[src/rtl/alu.sv]
// ---------------------------------------------------------------------------
// alu: registered integer ALU for the execute stage of the RISC datapath.
//
// Samples a, b and alu_sel on a rising clk edge where in_valid is high and
// presents the result, zero flag and out_valid one cycle later. No
// back-pressure: every accepted operation yields one out_valid pulse. With
// in_valid low, out_valid drops and result/zero_flag hold. All arithmetic is
// unsigned modulo 2^WIDTH.
//
// Parameters:
//   WIDTH      operand/result width in bits (>= 4)
//
// Ports:
//   clk        rising-edge clock
//   rst        asynchronous, active-high reset
//   in_valid   operands/alu_sel valid this cycle
//   a          operand A
//   b          operand B / shift amount (full WIDTH bits)
//   alu_sel    0 ADD, 1 SUB, 2 NOT, 3 SHL, 4 SHR, 5 AND, 6 OR, 7 CMP
//   out_valid  result/flags valid
//   result     registered result
//   zero_flag  high when the registered result is zero
//
// Optional build macro ALU_EXT_FLAGS_EN adds carry_flag, neg_flag and
// ovf_flag, registered alongside result.
// ---------------------------------------------------------------------------
module alu #(
  parameter int WIDTH = 16
) (
  input  logic             clk,
  input  logic             rst,
  input  logic             in_valid,
  input  logic [WIDTH-1:0] a,
  input  logic [WIDTH-1:0] b,
  input  logic [2:0]       alu_sel,
  output logic             out_valid,
  output logic [WIDTH-1:0] result,
  output logic             zero_flag
`ifdef ALU_EXT_FLAGS_EN
  ,
  output logic             carry_flag,
  output logic             neg_flag,
  output logic             ovf_flag
`endif
);

  typedef enum logic [2:0] {
    OP_ADD = 3'd0,
    OP_SUB = 3'd1,
    OP_NOT = 3'd2,
    OP_SHL = 3'd3,
    OP_SHR = 3'd4,
    OP_AND = 3'd5,
    OP_OR  = 3'd6,
    OP_CMP = 3'd7
  } op_e;

  op_e              op;
  logic [WIDTH-1:0] result_d, result_q;
  logic             zero_d, zero_q;
  logic             valid_q;

  assign op = op_e'(alu_sel);

  // SystemVerilog shifts by an amount >= the operand width yield zero, which
  // gives the b >= WIDTH -> 0 behaviour without an explicit range check.
  always_comb begin
    result_d = '0;
    unique case (op)
      OP_ADD: result_d = a + b;
      OP_SUB: result_d = a - b;
      OP_NOT: result_d = ~a;
      OP_SHL: result_d = a << b;
      OP_SHR: result_d = a >> b;
      OP_AND: result_d = a & b;
      OP_OR:  result_d = a | b;
      OP_CMP: begin
        result_d[0] = (a < b);
        result_d[1] = (a == b);
        result_d[2] = (a > b);
      end
      default: result_d = '0;
    endcase
    zero_d = (result_d == '0);
  end

`ifdef ALU_EXT_FLAGS_EN
  logic [WIDTH:0] sum_x, diff_x, shl_x, shr_x;
  logic           carry_d, neg_d, ovf_d;
  logic           carry_q, neg_q, ovf_q;

  // One extra bit on each side catches the carry/borrow or the last bit
  // shifted out. Shifting the widened operand by b > WIDTH clears that extra
  // bit too, so the "0 if b > WIDTH" rule falls out naturally.
  always_comb begin
    sum_x   = {1'b0, a} + {1'b0, b};
    diff_x  = {1'b0, a} - {1'b0, b};
    shl_x   = {1'b0, a} << b;
    shr_x   = {a, 1'b0} >> b;
    carry_d = 1'b0;
    ovf_d   = 1'b0;
    neg_d   = result_d[WIDTH-1];
    unique case (op)
      OP_ADD: begin
        carry_d = sum_x[WIDTH];
        ovf_d   = (a[WIDTH-1] == b[WIDTH-1]) && (result_d[WIDTH-1] != a[WIDTH-1]);
      end
      OP_SUB: begin
        carry_d = diff_x[WIDTH];
        ovf_d   = (a[WIDTH-1] != b[WIDTH-1]) && (result_d[WIDTH-1] != a[WIDTH-1]);
      end
      OP_SHL:  carry_d = shl_x[WIDTH];
      OP_SHR:  carry_d = shr_x[0];
      default: begin
        carry_d = 1'b0;
        ovf_d   = 1'b0;
      end
    endcase
  end

  always_ff @(posedge clk or posedge rst) begin
    if (rst) begin
      carry_q <= 1'b0;
      neg_q   <= 1'b0;
      ovf_q   <= 1'b0;
    end else if (in_valid) begin
      carry_q <= carry_d;
      neg_q   <= neg_d;
      ovf_q   <= ovf_d;
    end
  end

  assign carry_flag = carry_q;
  assign neg_flag   = neg_q;
  assign ovf_flag   = ovf_q;
`endif

  always_ff @(posedge clk or posedge rst) begin
    if (rst) begin
      valid_q  <= 1'b0;
      result_q <= '0;
      zero_q   <= 1'b0;
    end else begin
      valid_q <= in_valid;
      if (in_valid) begin
        result_q <= result_d;
        zero_q   <= zero_d;
      end
    end
  end

  assign out_valid = valid_q;
  assign result    = result_q;
  assign zero_flag = zero_q;

endmodule

[config.mk]
export PLATFORM = asap7
export DESIGN_NAME = alu
export DESIGN_NICKNAME = d
export VERILOG_FILES = /design/src/rtl/alu.sv
export SDC_FILE = /design/constraint.sdc
export NUM_CORES = 1
export LEC_CHECK = 0
export BUFFER_PORTS_ARGS = -buffer_cell BUFx2_ASAP7_75t_R
export CAP_MARGIN = 20
export CORE_ASPECT_RATIO = 0.6
export CORE_MARGIN = 1
export CORE_UTILIZATION = 40
export CORNER = TC
export CTS_CLUSTER_SIZE = 14
export DETAILED_ROUTE_END_ITERATION = 7
export PLACE_DENSITY = 0.62
export SYNTH_ARGS = -nofsm -noshare
export SYNTH_HDL_FRONTEND = slang
export SYNTH_SLANG_ARGS = --single-unit
[constraint.sdc]
# times in ps, capacitances in fF
create_clock -name clk -period 810 [get_ports clk]
set_input_delay 121.5 -clock clk [delete_from_list [all_inputs] [get_ports clk]]
set_output_delay 121.5 -clock clk [all_outputs]
set_load 5 [all_outputs]
==> results.py, run 1 <==
metrics = {
    "drt": {
        "drc": 0,
        "via_per_inst": 9.256,
        "vias": 7766,
        "routedWlPerCell_um": 3.006,
        "initialDrtViolationCount": 258,
        "dr.pass1.iters": 4,
        "ant_nets": 0,
        "routed_wl_um": 2522,
    },
    "global_route": {
        "grt.busiest_layer": "M2",
        "grt_max_degree": 56,
        "grtUsagem4": 0.05464,
        "grt_pass1_vias": 6259,
        "grt_overflow": 0,
        "grtUsageTotal": 0.1110,
        "m3_usage": 0.1711,
        "grtUsagem2": 0.3122,
        "grt_pass1_wl_um": 3670,
    },
    "timing": {
        "timing.fmax_mhz": 1780,
        "setup_violations": 0,
        "setup_tns_ps": 0,
        "hold_slack_ps": 58.23,
        "maxSlewViolCount": 0,
        "max-slew-margin-rel": 0.4045,
        "finalCritPeriodShare": 0.6934,
        "finClkSkew_ps": 0,
        "fin_ws_ps": 248.3,
        "hold_viol_final": 0,
        "rsz0062_at_grt": "no",
        "layout_min_cycle_time_ps": 561.7,
        "worst_pin_slew_ps": 190.6,
    },
    "clocking": {
        "cts_tree": "built",
        "clkSinkCount": 18,
        "postCtsHoldBufs": 0,
        "cts_root_buffer": "BUFx4",
        "numCtsBuffers": 3,
        "cts-htree-levels": 1,
        "clk_latency_ps": 52,
        "ctsLongestPathBuffers": 2,
        "postCtsSetupRepairBufs": 0,
        "cts_resized": 0,
        "clkTransAtPathRegs_ps": 22,
    },
    "floorplanning": {
        "dieHeight_um": 13.07,
        "core_area_um2": 198.9,
        "dieArea_um2": 267.3,
        "fp.dieW_um": 20.45,
        "pin_count": 56,
        "num_rows": 40,
        "start_util": 0.4109,
    },
    "setup_path": {
        "critPathLaunchType": "input pin",
        "worstSetupEndpointType": "register",
        "cp_max_fo": 23,
        "cp.required_ps": 846,
        "worstPathArrival_ps": 598,
        "worstSetupPathType": "in2reg",
    },
    "synth": {
        "netlist_top_cells_count": "OA211x2, NAND2x1, OA21x2",
        "synth_seq_cells": 18,
        "async_reset_ff_frac": 1.000,
        "syn_area_um2": 81.72,
        "synth_top_area_frac": 0.09135,
        "yosys_warnings": 1,
        "synth_area_leader_cell": "OA211x2",
        "yosysMostFrequentCell": "OA211x2",
        "postSynthAreaPerCell_um2": 0.1095,
        "synth_area_leaders": "OA211x2, DFFASRHQNx1, OA21x2",
        "synth_cell_types": 45,
        "synth_ff_type": "DFFASRHQNx1",
        "synth_seq_area_share": 0.08350,
        "synth_cells": 746,
    },
    "place": {
        "place_hpwl_um": 1975,
        "dp_slack_ps": 197.2,
        "dp_cells": 835,
        "gp_congestion": 0.6448,
        "portBuffers": 55,
        "dpl-instance-area_um2": 83.51,
    },
    "pwr": {
        "p_int_mw": 0.08930,
        "switching_share": 0.4596,
        "ir_worst_vdd_v": 0.001137,
        "p_per_area_nw_per_um2": 1969,
        "finalPower_mw": 0.1654,
        "comb_power_share": 0.720,
        "leakage_nw": 63.16,
        "switchingPower_mw": 0.07601,
        "p_clk_frac": 0.118,
        "pwr-share-seq": 0.162,
    },
    "flow_run": {
        "maxCapViolations": 0,
    },
    "hold_path": {
        "hold_path.class": "reg2reg",
    },
    "cells_and_area": {
        "fin_cells": 839,
        "postLayoutCellArea_um2": 84.00,
        "n_antenna_cell": 0,
        "syn_to_final_growth_pct": 2.783,
        "drive_gt1_frac": 0.4387,
        "layout.nets": 800,
        "finish.utilization": 0.4224,
        "n_fill_cell": 1070,
    },
    "outcome": {
        "status": "complete, no violations",
    },
}
## cells by family (layout without fill, tap and decap cells)
family / count (synthesis) / count (layout) / share of synthesized area
compound gates: 264 / 264 / 0.3904
buf+inv: 123 / 119 / 0.09920
fa+ha+maj: 14 / 14 / 0.02426
flops: 18 / 18 / 0.08350
xor+xnor: 38 / 38 / 0.07458
simple gates: 288 / 288 / 0.3276
other cells: 1 / 18 / 0.0005352
## cells in the final DEF (no fill, tap or decap), types with 4 or more instances in the layout
master / instances
OA211x2: 64
NAND2x1: 61
OA21x2: 60
INVx1: 55
BUFx2: 55
OR3x1: 51
AO21x1: 48
AND2x2: 39
OR2x2: 30
XNOR2x2: 27
AND3x1: 24
OR4x1: 23
AND4x1: 19
NOR2x1: 18
DFFASRHQNx1: 18
TIEHIx1: 18
AO22x1: 14
MAJx2: 12
OAI21x1: 12
AO221x1: 11
XOR2x2: 11
AOI21x1: 10
OR5x1: 9
OA31x2: 8
AND5x1: 6
AO32x1: 5
AOI211x1: 5
OA222x2: 4
NAND3x1: 4
AOI22x1: 4
BUFx3: 4
## sequential cells by signal, indices dropped and copies added (netlist names)
signal and flops:
out_valid 1, result 16, zero_flag 1
## worst max-delay path, stage by stage
cell and delay, ps:
BUFx2 40, INVx1 76, OR5x1 72, NOR2x1 19, AO222x2 49, AO221x1 35
AOI221x1 23, AND5x1 45, AND4x1 35, AND5x1 41, AO22x2 22
## worst paths after layout
kind | start | depth (start not counted) | endpoint | slack [ps]
setup / recovery | alu_sel[0] | 11 | zero_flag | 248
hold / removal | result[0] | 1 | result[0] | 58
setup reg to reg | result[15] | 2 | result[15] | 690
hold reg to reg | result[0] | 1 | result[0] | 58
max in group asynchronous | rst | 2 | result[6] | 674
min in group asynchronous | rst | 2 | result[11] | 103
## power groups by stage
stage	Clock [mW]	Combinational, mW	Sequential, mW
final	0.0195	0.119	0.0267
after global routing	0.0211	0.123	0.0269
after floorplan	0	0.101	0.0272
after CTS	0.0199	0.118	0.0267
after global placement	0	0.118	0.0273
after detailed placement	0	0.117	0.0274
## final cells by class
type                       count  area, um2  area share
tap                           80      2.333     0.02777
timing repair buffer          59      4.359     0.05190
clock buffer                   4     0.4811    0.005728
tie                           18     0.7873    0.009373
inverter                      56      2.464     0.02934
multi-input combinational    604      66.75      0.7947
sequential                    18      6.823     0.08124
## per-layer routing
layer  routed length [um]  up-vias
M5                     28        2
M6                      1        0
M7                      0        -
M1                      -     2772
M3                    971      740
M2                   1060     4211
M4                    461       41
Power figures use the tool's default switching activity.
==> run 2: changes to the inputs <==
==> constraint.sdc (replaced) <==
# times in ps, capacitances in fF
create_clock -name clk -period 535 [get_ports clk]
set_input_delay 80.25 -clock clk [delete_from_list [all_inputs] [get_ports clk]]
set_output_delay 80.25 -clock clk [all_outputs]
set_load 5 [all_outputs]
==> results.py, run 2 (synthesis results as in run 1) <==
metrics = {
    "outcome": {
        "status": "complete, no violations",
    },
    "clocking": {
        "cts-htree-levels": 1,
        "numCtsBuffers": 3,
        "postCtsSetupRepairBufs": 0,
        "clkSinkCount": 18,
        "postCtsHoldBufs": 0,
        "clkTransAtPathRegs_ps": 20,
        "cts_root_buffer": "BUFx4",
        "cts_tree": "built",
        "ctsLongestPathBuffers": 2,
        "cts_resized": 0,
        "clk_latency_ps": 51,
    },
    "global_route": {
        "grt_max_degree": 64,
        "grt_pass1_vias": 6434,
        "grtUsageTotal": 0.1119,
        "grt_overflow": 0,
        "grt_pass1_wl_um": 3695,
    },
    "place": {
        "dp_slack_ps": 12.69,
        "portBuffers": 55,
        "place_hpwl_um": 2061,
        "gp_congestion": 0.6322,
    },
    "setup_path": {
        "crit_chain": "BUFx2, NAND2x1, INVx1, FAx1, OR2x2, MAJx2, AO32x1, AO22x1, AO222x2, OA211x2, AND5x1, AND4x1, AND5x1, AO22x2",
        "cp_max_fo": 6,
        "worstPathArrival_ps": 504,
        "worstSetupEndpointType": "register",
        "cp.required_ps": 570,
        "critPathLaunchType": "input pin",
        "critical_path.slowest_cell": "AND5x1",
        "path_common_cell": "AND5x1",
        "crit_buf_inv": 2,
        "crit_path_max_incr_delay_ps": 42,
        "cp_top_family": "simple AND/OR/NAND/NOR gates",
        "worstSetupPathType": "in2reg",
    },
    "pwr": {
        "comb_power_share": 0.747,
        "switchingPower_mw": 0.1147,
        "pwr-share-seq": 0.164,
        "p_per_area_nw_per_um2": 2862,
        "switching_share": 0.4631,
        "ir_worst_vdd_v": 0.001725,
        "leakage_nw": 66.86,
        "p_int_mw": 0.1330,
        "p_clk_frac": 0.089,
    },
    "floorplanning": {
        "num_rows": 40,
        "fp.dieW_um": 20.45,
        "core_area_um2": 198.9,
        "pin_count": 56,
        "start_util": 0.4109,
        "dieArea_um2": 267.3,
        "dieHeight_um": 13.07,
    },
    "drt": {
        "drc": 0,
        "wl_m2_um": 1040,
        "wl_m3_um": 978,
        "initialDrtViolationCount": 333,
        "dr.pass1.iters": 4,
        "via_per_inst": 9.136,
        "ant_nets": 0,
        "routed_wl_um": 2554,
        "routedWlPerCell_um": 2.949,
        "m4_length_um": 501,
        "vias": 7912,
    },
    "timing": {
        "rsz0062_at_grt": "no",
        "setup_violations": 0,
        "hold_viol_final": 0,
        "layout_min_cycle_time_ps": 469.8,
        "maxSlewViolCount": 0,
        "setup_tns_ps": 0,
        "timing.fmax_mhz": 2129,
        "max-slew-margin-rel": 0.5125,
        "worst_pin_slew_ps": 156.0,
        "finClkSkew_ps": 0,
        "finalCritPeriodShare": 0.8781,
        "fin_ws_ps": 65.19,
    },
    "cells_and_area": {
        "layout.nets": 828,
        "n_antenna_cell": 0,
        "final_cell_mix": "OA211x2, NAND2x1, OA21x2, BUFx2, INVx1",
        "syn_to_final_growth_pct": 5.941,
        "final_common_cell": "OA211x2",
        "drive_gt1_frac": 0.4593,
        "largest_reg_flops": 16,
    },
    "hold_path": {
        "hold_path.class": "reg2reg",
    },
    "flow_run": {
        "maxCapViolations": 0,
    },
}
run 2: routing by layer:
metal  vias to the layer above  track usage  part of all wire
M1                        2827            -                 -
M2                        4224       0.3135              0.41
M3                         805       0.1747              0.38
M4                          50      0.05390              0.20
M5                           6     0.004136            0.0090
M6                           0     0.003259            0.0039
M7                           -            0                 0
run 2: stage by stage:
stage            util  cells  total power [mW]  hold WS [ps]  cell area (um2)
2_1_floorplan       -    763            0.1943         55.11            82.60
4_1_cts        0.4353    866            0.2462         57.52            86.58
5_1_grt        0.4353    866            0.2563         59.18            86.58
3_5_place_dp   0.4338    863            0.2240         57.86            86.27
6_report       0.4353    866            0.2478         58.01            86.58
3_3_place_gp   0.4338    863            0.2242         57.55            86.27
run 2: cell type report:
cell class,instances,area [um2]
multi-input cells,604,66.75
tie cells,18,0.7873
flip-flops and latches,18,6.823
clock buffers,3,0.3062
inverters,56,2.479
fillers,1078,112.3
well taps,80,2.333
repair buffers,87,7.100
run 2: power groups by stage:
stage	Combinational (mW)	Sequential, mW	Clock [mW]
after detailed placement	0.183	0.0414	0
after CTS	0.183	0.0405	0.0226
final	0.185	0.0405	0.0221
after floorplan	0.153	0.0412	0
after global routing	0.192	0.0408	0.0240
after global placement	0.183	0.0413	0
run 2: path summary, 6_finish.rpt:
check | startpoint | to | slack (ps) | cells past startpoint
worst max-delay path | b[0] | zero_flag | 65 | 14
worst min-delay path | result[0] | result[0] | 58 | 1
worst max register to register | result[15] | result[15] | 418 | 2
worst min register to register | result[0] | result[0] | 58 | 1
max in group asynchronous | rst | result[8] | 443 | 2
min in group asynchronous | rst | result[11] | 64 | 2
==> run 3: changes to the inputs <==
--- a/config.mk
+++ b/config.mk
@@ -13,7 +13,7 @@
 export CORNER = TC
 export CTS_CLUSTER_SIZE = 14
 export DETAILED_ROUTE_END_ITERATION = 7
-export PLACE_DENSITY = 0.62
+export PLACE_DENSITY = 0.66
 export SYNTH_ARGS = -nofsm -noshare
 export SYNTH_HDL_FRONTEND = slang
 export SYNTH_SLANG_ARGS = --single-unit
==> constraint.sdc (replaced) <==
# times in ps, capacitances in fF
create_clock -name clk -period 535 [get_ports clk]
set_input_delay 80.25 -clock clk [delete_from_list [all_inputs] [get_ports clk]]
set_output_delay 80.25 -clock clk [all_outputs]
set_load 0.5 [all_outputs]
==> results.py, run 3 (synthesis results as in run 1) <==
metrics = {
    "place": {
        "dp_cells": 857,
        "place_hpwl_um": 2004,
        "portBuffers": 55,
        "dp_slack_ps": 14.87,
        "gp_congestion": 0.6605,
        "dpl-instance-area_um2": 85.80,
    },
    "setup_path": {
        "critical_path.slowest_cell": "AND5x1",
        "worstPathArrival_ps": 505,
        "critPathLaunchType": "input pin",
        "cp_max_fo": 4,
        "crit_path_max_incr_delay_ps": 42,
        "r2r_cells": 2,
        "worstSetupPathType": "in2reg",
        "r2r_end": "result[15]",
        "cp.required_ps": 570,
        "crit_chain": "BUFx2, INVx1, NAND2x1, INVx1, FAx1, OR2x2, MAJx2, AO32x1, AO22x1, XNOR2x2, OA221x2, AND5x1, AND4x1, AND5x1, AO22x2",
        "ff2ff_setup_slack_ps": 417,
        "worstSetupEndpointType": "register",
        "rr_startpoint": "result[15]",
    },
    "global_route": {
        "grt_max_degree": 67,
        "grt_overflow": 0,
        "grt_pass1_vias": 6462,
        "grtUsageTotal": 0.1103,
        "grt_pass1_wl_um": 3666,
    },
    "clocking": {
        "cts_resized": 0,
        "cts_root_buffer": "BUFx4",
        "postCtsSetupRepairBufs": 0,
        "clkTransAtPathRegs_ps": 20,
        "cts_tree": "built",
        "cts-htree-levels": 1,
        "clk_latency_ps": 51,
        "ctsLongestPathBuffers": 2,
        "postCtsHoldBufs": 0,
        "clkSinkCount": 18,
        "numCtsBuffers": 3,
    },
    "cells_and_area": {
        "fin_cells": 860,
        "n_antenna_cell": 0,
        "final_common_cell": "OA211x2",
        "layout.nets": 822,
        "drive_gt1_frac": 0.4551,
        "n_fill_cell": 1112,
        "largest_reg_flops": 16,
        "syn_to_final_growth_pct": 5.370,
        "postLayoutCellArea_um2": 86.11,
        "final_cell_mix": "OA211x2, NAND2x1, OA21x2, BUFx2, INVx1",
    },
    "drt": {
        "wl_m2_um": 1031,
        "dr.pass1.iters": 4,
        "via_per_inst": 9.157,
        "initialDrtViolationCount": 298,
        "wl_m3_um": 965,
        "drc": 0,
        "routedWlPerCell_um": 2.912,
        "vias": 7875,
        "ant_nets": 0,
        "m4_length_um": 484,
        "highest_layer": "M5",
        "routed_wl_um": 2504,
    },
    "flow_run": {
        "maxCapViolations": 0,
    },
    "timing": {
        "setup_tns_ps": 0,
        "worst_pin_slew_ps": 161.8,
        "timing.fmax_mhz": 2126,
        "finalCritPeriodShare": 0.8790,
        "finClkSkew_ps": 0,
        "setup_violations": 0,
        "fin_ws_ps": 64.73,
        "maxSlewViolCount": 0,
        "hold_viol_final": 0,
        "layout_min_cycle_time_ps": 470.3,
        "max-slew-margin-rel": 0.4945,
        "hold_slack_ps": 57.30,
        "rsz0062_at_grt": "no",
    },
    "floorplanning": {
        "fp.dieW_um": 20.45,
        "pin_count": 56,
        "dieArea_um2": 267.3,
        "core_area_um2": 198.9,
        "num_rows": 40,
        "dieHeight_um": 13.07,
        "start_util": 0.4109,
    },
    "pwr": {
        "ir_worst_vdd_v": 0.001846,
        "leakage_nw": 66.36,
        "p_per_area_nw_per_um2": 2759,
    },
    "outcome": {
        "status": "complete, no violations",
    },
    "hold_path": {
        "holdPathEnd": "result[3]",
        "hold_path.class": "reg2reg",
        "min_from": "result[3]",
        "hold_path_depth": 1,
    },
}
==> run 3: final cells by class <==
| cell class | count | area, um2 | share of cell area |
|---|---|---|---|
| inverter | 56 | 2.479 | 0.02878 |
| tap | 80 | 2.333 | 0.02709 |
| timing repair buffer | 81 | 6.634 | 0.07704 |
| clock buffer | 3 | 0.3062 | 0.003556 |
| tie | 18 | 0.7873 | 0.009143 |
| sequential | 18 | 6.823 | 0.07924 |
| multi-input combinational | 604 | 66.75 | 0.7751 |
==> run 3: routing by layer <==
layer / global-route usage / vias up
M1: - / 2815
M7: 0 / -
M5: 0.003499 / 0
M3: 0.1735 / 738
M2: 0.3057 / 4287
M6: 0 / 0
M4: 0.05774 / 35
==> run 3: critical path: cells and delay by family <==
family | cells | cell delay (ps)
simple gates | 5 | 166
compound gates | 4 | 117
fa+ha+maj | 2 | 64
buf+inv | 3 | 43
xor+xnor | 1 | 33
==> run 3: worst max path at each step <==
stage,startpoint,end,slack [ps],cells after the start
after floorplan,b[0],zero_flag,3,15
after global placement,a[0],zero_flag,17,15
after detailed placement,a[0],zero_flag,15,15
after CTS,a[0],zero_flag,70,15
after global routing,a[0],zero_flag,55,15
final,a[0],zero_flag,65,15
==> run 3: where the power goes <==
| group | internal (mW) | total [mW] | switching, mW |
|---|---|---|---|
| clock network | 0.0102 | 0.0225 | 0.0122 |
| registers | 0.0387 | 0.0405 | 0.00178 |
| logic | 0.0831 | 0.175 | 0.0915 |
==> run 3: stage by stage <==
stage | total power, mW | util
global placement | 0.2132 | 0.4315
CTS | 0.2354 | 0.4330
floorplan | 0.1851 | -
global route | 0.2462 | 0.4330
detailed placement | 0.2133 | 0.4315
finish | 0.2376 | 0.4330
